### config.mk
export PLATFORM = ihp-sg13g2
export DESIGN_NAME = regfile_2r1w
export DESIGN_NICKNAME = d
export VERILOG_FILES = /design/src/rtl/regfile_2r1w.sv
export SDC_FILE = /design/constraint.sdc
export NUM_CORES = 1
export LEC_CHECK = 0
export ABC_AREA = 1
export BUFFER_PORTS_ARGS = -buffer_cell sg13g2_buf_2
export CORE_UTILIZATION = 36
export DETAILED_ROUTE_END_ITERATION = 12
export PLACE_DENSITY_LB_ADDON = 0.15
export REMOVE_ABC_BUFFERS = 1
export SLEW_MARGIN = 20
export SYNTH_ARGS = -nofsm -noshare
export SYNTH_HDL_FRONTEND = slang
export SYNTH_SLANG_ARGS = --single-unit
### constraint.sdc
create_clock -name clk -period 1.8 [get_ports clk]
set_clock_uncertainty 0.1 [all_clocks]
set_input_delay 0.36 -clock clk [delete_from_list [all_inputs] [get_ports clk]]
set_output_delay 0.36 -clock clk [all_outputs]
set_load 0.1 [all_outputs]
### src/rtl/regfile_2r1w.sv
`default_nettype none
// ============================================================================
//  Module   : regfile_2r1w
//  Purpose  : Flop-based register file, one write port and two registered
//             read ports with write-first bypass and optional zero entry.
//  Revision : 1.0  initial release
// ============================================================================
module regfile_2r1w #(
    parameter int WIDTH    = 8,
    parameter int DEPTH    = 16,
    parameter int ADDR_W   = 4,
    parameter int ZERO_REG = 0
) (
    input  logic              clk,
    input  logic              rst_n,
    input  logic              we,
    input  logic [ADDR_W-1:0] wa,
    input  logic [WIDTH-1:0]  wd,
    input  logic              re0,
    input  logic [ADDR_W-1:0] ra0,
    output logic [WIDTH-1:0]  rd0,
    output logic              rv0,
    input  logic              re1,
    input  logic [ADDR_W-1:0] ra1,
    output logic [WIDTH-1:0]  rd1,
    output logic              rv1
);

    localparam int              c_idx_w  = (DEPTH > 1) ? $clog2(DEPTH) : 1;
    localparam logic [ADDR_W:0] c_depth  = (ADDR_W+1)'(DEPTH);

    logic [WIDTH-1:0]   r_mem [DEPTH];
    logic               w_wr_ok;
    logic [c_idx_w-1:0] w_wa_idx;

    logic               w_re  [2];
    logic [ADDR_W-1:0]  w_ra  [2];
    logic [WIDTH-1:0]   w_val [2];
    logic [WIDTH-1:0]   r_rd  [2];
    logic               r_rv  [2];

    assign w_wa_idx = wa[c_idx_w-1:0];
    assign w_wr_ok  = we && ({1'b0, wa} < c_depth) && !((ZERO_REG != 0) && (wa == '0));

    always_ff @(posedge clk or negedge rst_n) begin
        if (!rst_n) begin
            for (int i = 0; i < DEPTH; i++) begin
                r_mem[i] <= '0;
            end
        end else if (w_wr_ok) begin
            r_mem[w_wa_idx] <= wd;
        end
    end

    assign w_re[0] = re0;
    assign w_re[1] = re1;
    assign w_ra[0] = ra0;
    assign w_ra[1] = ra1;

    for (genvar p = 0; p < 2; p++) begin : g_rd_port
        logic               w_ra_ok;
        logic [c_idx_w-1:0] w_ra_idx;

        assign w_ra_idx = w_ra[p][c_idx_w-1:0];
        assign w_ra_ok  = ({1'b0, w_ra[p]} < c_depth) && !((ZERO_REG != 0) && (w_ra[p] == '0));

        // Write-first: a same-cycle write to the addressed entry wins over storage.
        always_comb begin
            w_val[p] = '0;
            if (w_ra_ok) begin
                if (w_wr_ok && (wa == w_ra[p])) begin
                    w_val[p] = wd;
                end else begin
                    w_val[p] = r_mem[w_ra_idx];
                end
            end
        end

        always_ff @(posedge clk or negedge rst_n) begin
            if (!rst_n) begin
                r_rd[p] <= '0;
                r_rv[p] <= 1'b0;
            end else begin
                r_rv[p] <= w_re[p];
                if (w_re[p]) begin
                    r_rd[p] <= w_val[p];
                end
            end
        end
    end

    assign rd0 = r_rd[0];
    assign rv0 = r_rv[0];
    assign rd1 = r_rd[1];
    assign rv1 = r_rv[1];

endmodule
`default_nettype wire
== After elaboration in Yosys (flattened, before gate mapping) ==
Cells that the tools add are included.

* Register bits after elaboration: 146
* Input bits: 25
* Word-level logic and storage cells: 43
* Output and inout port bits: 18

* $lt $le $gt $ge: 4
* Bitwise logic cells: 3
* Reductions and logical operators: 3
* Equal/unequal tests: 2
* Multiplexer cells: 11

{| class="wikitable"
|+ Operators with widths
! kind !! count
|-
| 128-bit bitwise mux || 1
|-
| 8-bit binary-select mux with 4-bit select || 2
|-
| 8-bit two-way mux || 7
|-
| 8-bit demux with 4-bit select || 1
|-
| 5-bit >= comparator (second input constant) || 3
|-
| 4-bit NOT with 5-bit output || 3
|-
| 4-bit == test || 2
|-
| 5-bit by 1-bit less-than comparator with 1-bit output (second input constant) || 1
|-
| 1-bit logical AND || 3
|}

== Logic depth before layout (Yosys ltp) ==
Gate-level depths: netlist of run 1.

* Depth in word-level cells: 6
* Mapped depth: 11
* Depth with buffers taken out: 9

== Least setup slack after synthesis of run 1 ==
Ideal clock, no wire load.

* Path type: input -> register
* From: input ra1[2]
* To: register r_rd, in the netlist rd1[5]
* Required time: 1.575 ns
* Setup time: 0.125 ns
* Buffers on the path: 3
* Cell stages on the path: 10
* Setup slack: 0.623 ns
* Data arrival time: 0.952 ns
* Cells stage by stage: buf_8 -> inv_4 -> buf_8 -> buf_8 -> nand2_1 -> nand3_1 -> nand3_1 -> nand3_1 -> nand3_1 -> a21oi_1

* Word-level cells in the longest chain between the ends: 5
* Elaborated cells between the ends (all ways): 7
* Those cells by class: 1 x eq/ne; 4 x mux; 1 x bitwise; 1 x reduce/logical

{| class="wikitable"
|+ RTL lines
! item !! RTL line !! text
|-
| from (decl) || 24 || <nowiki>input logic [ADDR_W-1:0] ra1,</nowiki>
|-
| 4-bit NOT with 5-bit output (implied by the code) || 74 || <nowiki>w_val[p] = r_mem[w_ra_idx];</nowiki>
|-
| 8-bit binary-select mux with 4-bit select || 74 ||
|-
| 8-bit two-way mux (implied by the code) (2 in a row) || 74 ||
|-
| 8-bit two-way mux (*) || 71 || <nowiki>if (w_wr_ok && (wa == w_ra[p])) begin</nowiki>
|-
| to (signal, indexed assignment) || 86 || <nowiki>r_rd[p] <= w_val[p];</nowiki>
|-
| to (decl) || 39 || <nowiki>logic [WIDTH-1:0] r_rd [2];</nowiki>
|}

Every way passes the cells marked *; elsewhere a longest branch is shown, timed or not. The select of a mux whose other input is x is not followed.
A chain may end at the register's enable or synchronous reset.

== Worst setup path in the final report of run 1 ==
* From: input ra0[2]
* To: register r_rd, in the netlist rd0[6]

* Word-level cells in the longest chain between the ends: 5
* Elaborated cells between the ends (all ways): 7
* Those cells by class: 1 x eq/ne; 4 x mux; 1 x bitwise; 1 x reduce/logical

{| class="wikitable"
|+ RTL lines
! item !! RTL line !! text
|-
| from (decl) || 20 || <nowiki>input logic [ADDR_W-1:0] ra0,</nowiki>
|-
| 4-bit NOT with 5-bit output (implied by the code) || 74 ||
|-
| 8-bit binary-select mux with 4-bit select || 74 ||
|-
| 8-bit two-way mux (implied by the code) (2 in a row) || 74 ||
|-
| 8-bit two-way mux (*) || 71 ||
|}

Marked as above.

==> flow_summary.ini, run 1 <==
[cts]
insertion_delay_ns = 0.37
clock_sinks = 146
cts_resized = 0
cts_htree_levels = 5
cts_made_buffers = 49
ctsHoldBuffers = 2
cts_tree = built
clkTransAtPathRegs_ns = 0.02
clockBufferDepth = 3
root_buffer = buf_8
post-cts-setup-buffers = 0

[timing]
drv_slew = 0
setup_violations = 0
relSlewSlack_pct = 85.8
fin_setup_tns_ns = 0
fin_crit_sh_pct = 74.9
setup_ws_ns = 0.451
rsz0062_at_grt = false
post-route-min-period_ns = 1.35
tightest_slew_ns = 0.356
hold_violations = 0
drv_fanout = 1
max_freq_ghz = 0.742
whs_ns = 0.0804

[detailed_routing]
route.metal3.wl_um = 19900
via_count = 8516
drt-metal2-wl_um = 20700
wl_metal4_um = 1540
drt_iter0_markers = 429
drc_errors = 0
wl_per_cell_um = 30.8
firstDrtPassIters = 5
drtAntennaViolNets = 0
drt_wl_total_um = 42200
via_per_inst = 6.23

[layout]
fillers = 2845
layout-drive-gt1-share_pct = 11.9
finalCoreUtilization_pct = 41.6
antenna_cells = 0
regArea_sq_mm = 0.00715
multi_input_area_sq_mm = 0.00726
design_area_sq_mm = 0.0182
layout_commonest_cell = nand2_1
syn_to_final_growth_pct = 13.5
nets = 1380
layout_common_cells = nand2_1 (382), nand3_1 (211), dfrbpq_1 (146)

[logic_synthesis]
ys_seq_area_share_pct = 44.5
yosys_register_bits = 146
synth_area_per_cell_sq_um = 13.6
synth_cell_type_count = 24
synthTopCellsByArea = dfrbpq_1 (45%), nand2_1 (17%), nand3_1 (12%)
synthFlopType = dfrbpq_1
yosysTopAreaCell = dfrbpq_1
synthCells = 1182
synth_top_area_share_pct = 44.5
yosys_warnings = 1
synth.cell_area_sq_mm = 0.0161

[min_path]
holdCritStartpoint = wd[1]
hold_depth = 3
hp-class = input pin to flop

[pwr]
clkPwrFrac_pct = 35.4
power_density_mw_per_mm2 = 602
power_frac_comb_pct = 14.2
p_sw_w = 0.00254
p_int_w = 0.00844
p_leak_nw = 1680
seqPwrFrac_pct = 50.4
sw_frac_of_total_pct = 23.1
vdd_drop_max_uv = 6210

[die]
dieArea_sq_mm = 0.0607
row_count = 55
initial_core_util_pct = 36.7
ioPinCount = 43
fp.dieW_um = 246
die_h_um = 246
n_tap_cell = 0
coreArea_sq_mm = 0.0438

[placed_design]
placed_area_sq_mm = 0.0166
io_buffers = 42
post-place-ws_ns = 0.101
gp_congestion = 0.475
hpwl_um = 32700

[global_route]
grt_pass1_wl_um = 63000
grt_pass1_vias = 8670
grt_max_degree = 17
grtUsageTotal_pct = 9.24
grt-ovfl-total = 0
antenna_found_initial = 0

[worst_setup_path]
criticalPathCategory = input pin to flop
startpoint_type = input pin
critPathLaunch = ra0[2]
cp_data_arrival_time_ns = 1.50
rr_startpoint = r_mem[50]
crit_required_ns = 1.95
cp_max_fo = 8
ff2ff_path_depth = 8
critPathCaptureType = flop

[run]
cap_violations = 0

[status]
status = finished, violations left
violations = fanout limit
## final cells by class
type	count	share of cell area, %
clock buffer	49	8.24
multi-input combinational	871	39.8
sequential	146	39.2
clock inverter	14	0.418
inverter	80	2.76
timing repair buffer	207	9.58
## stage by stage
| stage | std cells | power [W] |
|---|---|---|
| after global routing | 1367 | 0.0114 |
| after global placement | 1302 | 0.00709 |
| final | 1367 | 0.0110 |
| after floorplan | 1097 | 0.00645 |
| after detailed placement | 1302 | 0.00710 |
| after CTS | 1367 | 0.0110 |
## registers in the layout (all words and copies together), names as in the netlist
name and flops:
rd1 8, r_mem 128, rd0 8, rv0 1, rv1 1
## synth_stat cells, types with 4 or more instances
| master | n |
|---|---|
| a21oi_1 | 37 |
| buf_1 | 13 |
| buf_2 | 28 |
| buf_4 | 28 |
| buf_8 | 15 |
| dfrbpq_1 | 146 |
| inv_1 | 70 |
| inv_4 | 5 |
| nand2_1 | 382 |
| nand2_2 | 20 |
| nand2b_1 | 50 |
| nand3_1 | 211 |
| nand3b_1 | 4 |
| nor2_1 | 28 |
| nor2_2 | 4 |
| o21ai_1 | 126 |
## power by group through the flow
stage | clock, W | combinational (W) | sequential [W]
after global routing | 0.00406 | 0.00173 | 0.00559
after global placement | 0 | 0.00153 | 0.00557
after CTS | 0.00390 | 0.00155 | 0.00553
after detailed placement | 0 | 0.00154 | 0.00556
after floorplan | 0 | 0.000842 | 0.00561
final | 0.00389 | 0.00155 | 0.00553
## metal layers
layer	share of wire, %	vias up	GRT usage, %
Metal5	0.062	-	0
Metal1	-	4302	-
Metal2	49	4017	22.1
Metal4	3.7	2	0.151
Metal3	47	195	15.4
## final timing paths
kind | slack [ns] | to
worst max register to register | 0.76 | rd0[2]
worst min-delay path | 0.08 | r_mem[9]
worst max-delay path | 0.45 | rd0[6]
worst min register to register | 0.19 | r_mem[57]
min in group asynchronous | 0.19 | r_mem[125]
max in group asynchronous | 0.86 | r_mem[42]
## worst max-delay path, stage by stage
cell	delay [ns]
buf_2	0.11
buf_2	0.14
buf_1	0.17
buf_1	0.18
nand2_1	0.08
nand3_1	0.05
nand3_1	0.15
nand3_1	0.07
nand3_1	0.08
nand2_1	0.06
nand2_1	0.05
## cell families (layout without fill, tap and decap cells)
logic type	count (synthesis)	count (layout)	share of synthesized area [%]
AO/OA/AOI/OAI	163	163	9.20
XOR/XNOR	3	3	0.271
buffers and inverters	165	350	10.3
flip-flops	146	146	44.5
AND/OR/NAND/NOR	705	705	35.7
Power figures use the tool's default switching activity.
==> run 2, diff against run 1 <==
Clock period 1.8 ns to 1.3 ns, I/O delays scaled along.
==> run 2 against run 1 <==
Compared with the run above: the run still ends with fanout limit unresolved; via count increased by 2.0%; sequential power up 39%; power rose by 40%; clock-buffer cell count unchanged; critical path type is now flop to output port; largest power group unchanged.
==> flow_summary.ini, run 2 (synthesis gave the netlist of run 1 again) <==
[status]
status = finished, violations left
violations = fanout limit

[worst_setup_path]
crit_required_ns = 0.94
startpoint_type = flop
cp.depth = 1
critPathCaptureType = output port
critPathLaunch = rd0[2]
ff2ff_path_depth = 8
slowest_stage = buf_2
path_cells = buf_2
rr_endpoint = rd0[0]
crit_end = rd0[2]
cp_num_buf_inv = 1
rr_startpoint = r_mem[40]
r2r_slack_ns = 0.28
cp_data_arrival_time_ns = 0.84
slowest_delay_ns = 0.24
criticalPathCategory = flop to output port
critPathTopFamily = buffers and inverters
cp_max_fo = 2

[layout]
layout-drive-gt1-share_pct = 18.3
largest_register_ffs = 128
design_area_sq_mm = 0.0201
multi_input_area_sq_mm = 0.00726
largest_register = r_mem
regArea_sq_mm = 0.00715
finalCoreUtilization_pct = 45.8
layout_common_cells = nand2_1 (382), nand3_1 (211), dfrbpq_1 (146)
final_cells = 1435
antenna_cells = 0
syn_to_final_growth_pct = 24.8
nets = 1448
fillers = 2697
layout_commonest_cell = nand2_1

[global_route]
antenna_found_initial = 0
grt_pass1_vias = 8721
grtUsageTotal_pct = 9.21
grt-ovfl-total = 0
grt_pass1_wl_um = 63200
grt_max_degree = 17

[die]
n_tap_cell = 0
dieArea_sq_mm = 0.0607
fp.dieW_um = 246
ioPinCount = 43
coreArea_sq_mm = 0.0438
initial_core_util_pct = 36.7
row_count = 55
die_h_um = 246

[placed_design]
placed_area_sq_mm = 0.0183
hpwl_um = 33600
placed_cells_incl_taps = 1362
io_buffers = 42
gp_congestion = 0.454

[timing]
max_freq_ghz = 0.833
fin_setup_tns_ns = 0
hold_violations = 0
post-route-min-period_ns = 1.20
relSlewSlack_pct = 87.2
drv_slew = 0
setup_violations = 0
tightest_slew_ns = 0.321
drv_fanout = 1
fin_crit_sh_pct = 92.3
rsz0062_at_grt = false

[cts]
clockBufferDepth = 3
cts_made_buffers = 49
insertion_delay_ns = 0.38
cts_htree_levels = 5
root_buffer = buf_8
cts_tree = built
clkTransAtPathRegs_ns = 0.03
post-cts-setup-buffers = 0
clock_sinks = 146

[detailed_routing]
route.metal3.wl_um = 19100
drc_errors = 0
drt_wl_total_um = 41900
drt_iter0_markers = 484
via_count = 8689
drtAntennaViolNets = 0
wl_metal4_um = 1280
via_per_inst = 6.06
drt-metal2-wl_um = 21400
wl_per_cell_um = 29.2
firstDrtPassIters = 4

[pwr]
vdd_drop_max_uv = 19800
p_leak_nw = 1620
power_density_mw_per_mm2 = 768

[run]
cap_violations = 0

[min_path]
hp-class = input pin to asynchronous set/reset pin
run 2: cell count changes in the layout (fill, tap and decap cells not counted), sizes merged:
cell,before,now
buf,254,314
dlygate4sd3,2,10
run 2: power breakdown:
group	switching, W	internal [W]	total, W
Combinational	0.00139	0.000975	0.00237
Clock	0.00170	0.00368	0.00538
Sequential	0.000434	0.00722	0.00766
run 2: worst min path at each step:
stage                     from    endpoint
global route             rst_n   r_mem[86]
detailed placement   r_mem[98]   r_mem[98]
finish                   rst_n  r_mem[124]
floorplan           r_mem[102]  r_mem[102]
global placement     r_mem[98]   r_mem[98]
CTS                      wd[5]      rd0[5]
run 2: layout make-up:
type	count	share of cell area [%]
repair buffers	275	17.8
multi-input cells	871	36.2
flip-flops and latches	146	35.7
inverters	80	2.51
clock inverters	14	0.380
clock buffers	49	7.50
run 2: metal layers:
metal / track usage [%] / share of wire, % / up-vias
Metal2: 22.8 / 51 / 4043
Metal5: 0 / 0.086 / -
Metal3: 14.8 / 46 / 176
Metal4: 0.101 / 3.1 / 5
Metal1: - / - / 4465
run 2: timing repair:
action / 4_1_cts / 5_1_grt
endpoints found under the hold margin: 25 / 1
hold buffers: 9 / 1
gates resized for setup: 0 / 0
run 2: per-stage QoR:
stage                     setup slack (ns)  hold slack, ns  total power [W]
after floorplan                    -0.0660           0.168          0.00893
after global placement              -0.127           0.177           0.0100
after detailed placement            -0.108           0.181           0.0100
after CTS                           0.0664          0.0140           0.0154
after global routing                0.0389          0.0537           0.0160
final                               0.0997          0.0837           0.0154
==> run 3, diff against run 2 <==
Settings changed: BUFFER_PORTS_ARGS -buffer_cell sg13g2_buf_2 to not set, DONT_BUFFER_PORTS set to 1.
==> run 3 against run 2 <==
Compared with the run above: the flow finishes with violations (hold timing, fanout limit); die area unchanged; cell area shrank 8.4%; register-to-register slack got worse by 0.03 ns; critical path depth down 1; non-clock buffer count down 116; power decreased by 2.3%; clock-buffer cell count is the same; global-route usage is essentially flat; maximum frequency down 1.8%; routed wire length fell by 0.47%; largest cell class unchanged; hold slack got worse by 0.16 ns; cell count down 8.1%.
==> flow_summary.ini, run 3 (synthesis gave the netlist of run 1 again) <==
[status]
status = finished, violations left
violations = hold timing, fanout limit

[die]
die_h_um = 246
ioPinCount = 43
row_count = 55
initial_core_util_pct = 36.7
coreArea_sq_mm = 0.0438
fp.dieW_um = 246
n_tap_cell = 0
dieArea_sq_mm = 0.0607

[pwr]
power_density_mw_per_mm2 = 819
totalPowerFinal_w = 0.0151
p_sw_w = 0.00333
sw_frac_of_total_pct = 22.2
power_frac_comb_pct = 12.9
p_int_w = 0.0117
vdd_drop_max_uv = 18700
p_leak_nw = 1690
clkPwrFrac_pct = 35.8
seqPwrFrac_pct = 51.4

[worst_setup_path]
criticalPathCategory = flop to output port
cp_max_fo = 2
cp_data_arrival_time_ns = 0.86
crit_required_ns = 0.94
startpoint_type = flop
critPathCaptureType = output port
r2r_slack_ns = 0.25

[detailed_routing]
via_count = 8291
via_per_inst = 6.29
drtAntennaViolNets = 0
drt_iter0_markers = 492
drt_wl_total_um = 41700
drc_errors = 0
wl_per_cell_um = 31.6
firstDrtPassIters = 5

[global_route]
grt-ovfl-total = 0
grt_pass1_wl_um = 62400
grtUsageTotal_pct = 9.17
antenna_found_initial = 0
grt_max_degree = 124
grt_pass1_vias = 8290

[placed_design]
placed_cells_incl_taps = 1236
placed_area_sq_mm = 0.0165
hpwl_um = 29800
io_buffers = 0
gp_congestion = 0.457

[layout]
largest_register = r_mem
fillers = 2792
design_area_sq_mm = 0.0184
layout_common_cells = nand2_1 (382), nand3_1 (211), dfrbpq_1 (145)
nets = 1332
layout-drive-gt1-share_pct = 11.7
layout_commonest_cell = nand2_1
antenna_cells = 0
final_cells = 1319
largest_register_ffs = 128
syn_to_final_growth_pct = 14.3

[timing]
drv_slew = 0
relSlewSlack_pct = 80.4
post-route-min-period_ns = 1.22
max_freq_ghz = 0.818
tightest_slew_ns = 0.491
whs_ns = -0.0797
hold_violations = 107
fin_crit_sh_pct = 94.0
fin_setup_tns_ns = 0
setup_violations = 0
rsz0062_at_grt = false
drv_fanout = 1

[cts]
clockBufferDepth = 3
cts_htree_levels = 5
insertion_delay_ns = 0.38
clkTransAtPathRegs_ns = 0.03
cts_tree = built
clock_sinks = 146
cts_made_buffers = 49
root_buffer = buf_8

[min_path]
hp-class = input pin to asynchronous set/reset pin

[run]
cap_violations = 0
-- run 3: cell count changes in the layout (fill, tap and decap cells not counted), sizes merged --
cell	previous run	this run
dlygate4sd3	10	15
buf	314	193
-- run 3: area by class of cell --
cell class	count	area, sq um	area share, %
inverters	80	504	2.75
clock buffers	49	1500	8.19
clock inverters	14	76.2	0.415
flip-flops and latches	146	7150	38.9
repair buffers	159	1870	10.2
multi-input cells	871	7260	39.5
-- run 3: metal layers --
metal	up-vias	track usage (%)	wire length, um	part of all wire (%)
Metal2	3861	21.9	20700	50
Metal4	2	0.158	1660	4.0
Metal5	-	0	14	0.034
Metal1	4210	-	-	-
Metal3	218	15.3	19300	46
-- run 3: power by group through the flow --
stage | sequential [W] | combinational [W] | clock, W
global route | 0.00782 | 0.00217 | 0.00563
global placement | 0.00778 | 0.00186 | 0
detailed placement | 0.00776 | 0.00188 | 0
finish | 0.00773 | 0.00194 | 0.00538
CTS | 0.00774 | 0.00192 | 0.00540
floorplan | 0.00777 | 0.00117 | 0
-- run 3: stage by stage --
step                utilization, %  worst slack (ns)
floorplan                        -           -0.0660
global placement              37.6            -0.122
detailed placement            37.6            -0.130
CTS                           41.8            0.0322
global route                  41.9           0.00233
finish                        41.9            0.0781
-- run 3: worst register-to-register path: stages (launching register included) --
cell and delay [ns]:
dfrbpq_1 0.19, inv_1 0.06, nand2_1 0.04, nand3_1 0.11, nand3_1 0.07, nand3_1 0.17
nand3_1 0.08, nand2_1 0.09, nand2_1 0.05
-- run 3: path summary, 6_finish.rpt --
| kind | startpoint | cells after the start | endpoint |
|---|---|---|---|
| min in group clk | wa[3] | 4 | r_mem[12] |
| setup / recovery | rd1[1] | 0 | rd1[1] |
| hold reg to reg | r_mem[86] | 2 | r_mem[86] |
| hold / removal | rst_n | 0 | r_mem[70] |
| max in group asynchronous | rst_n | 4 | r_mem[100] |
| setup reg to reg | r_mem[44] | 8 | rd1[4] |
-- run 3: repair_timing --
action                                 CTS  global route
resized for setup                        0             1
endpoints found under the hold margin   40             2
setup endpoints to repair                0             3
setup buffers                            0             1
hold buffers                            14             1
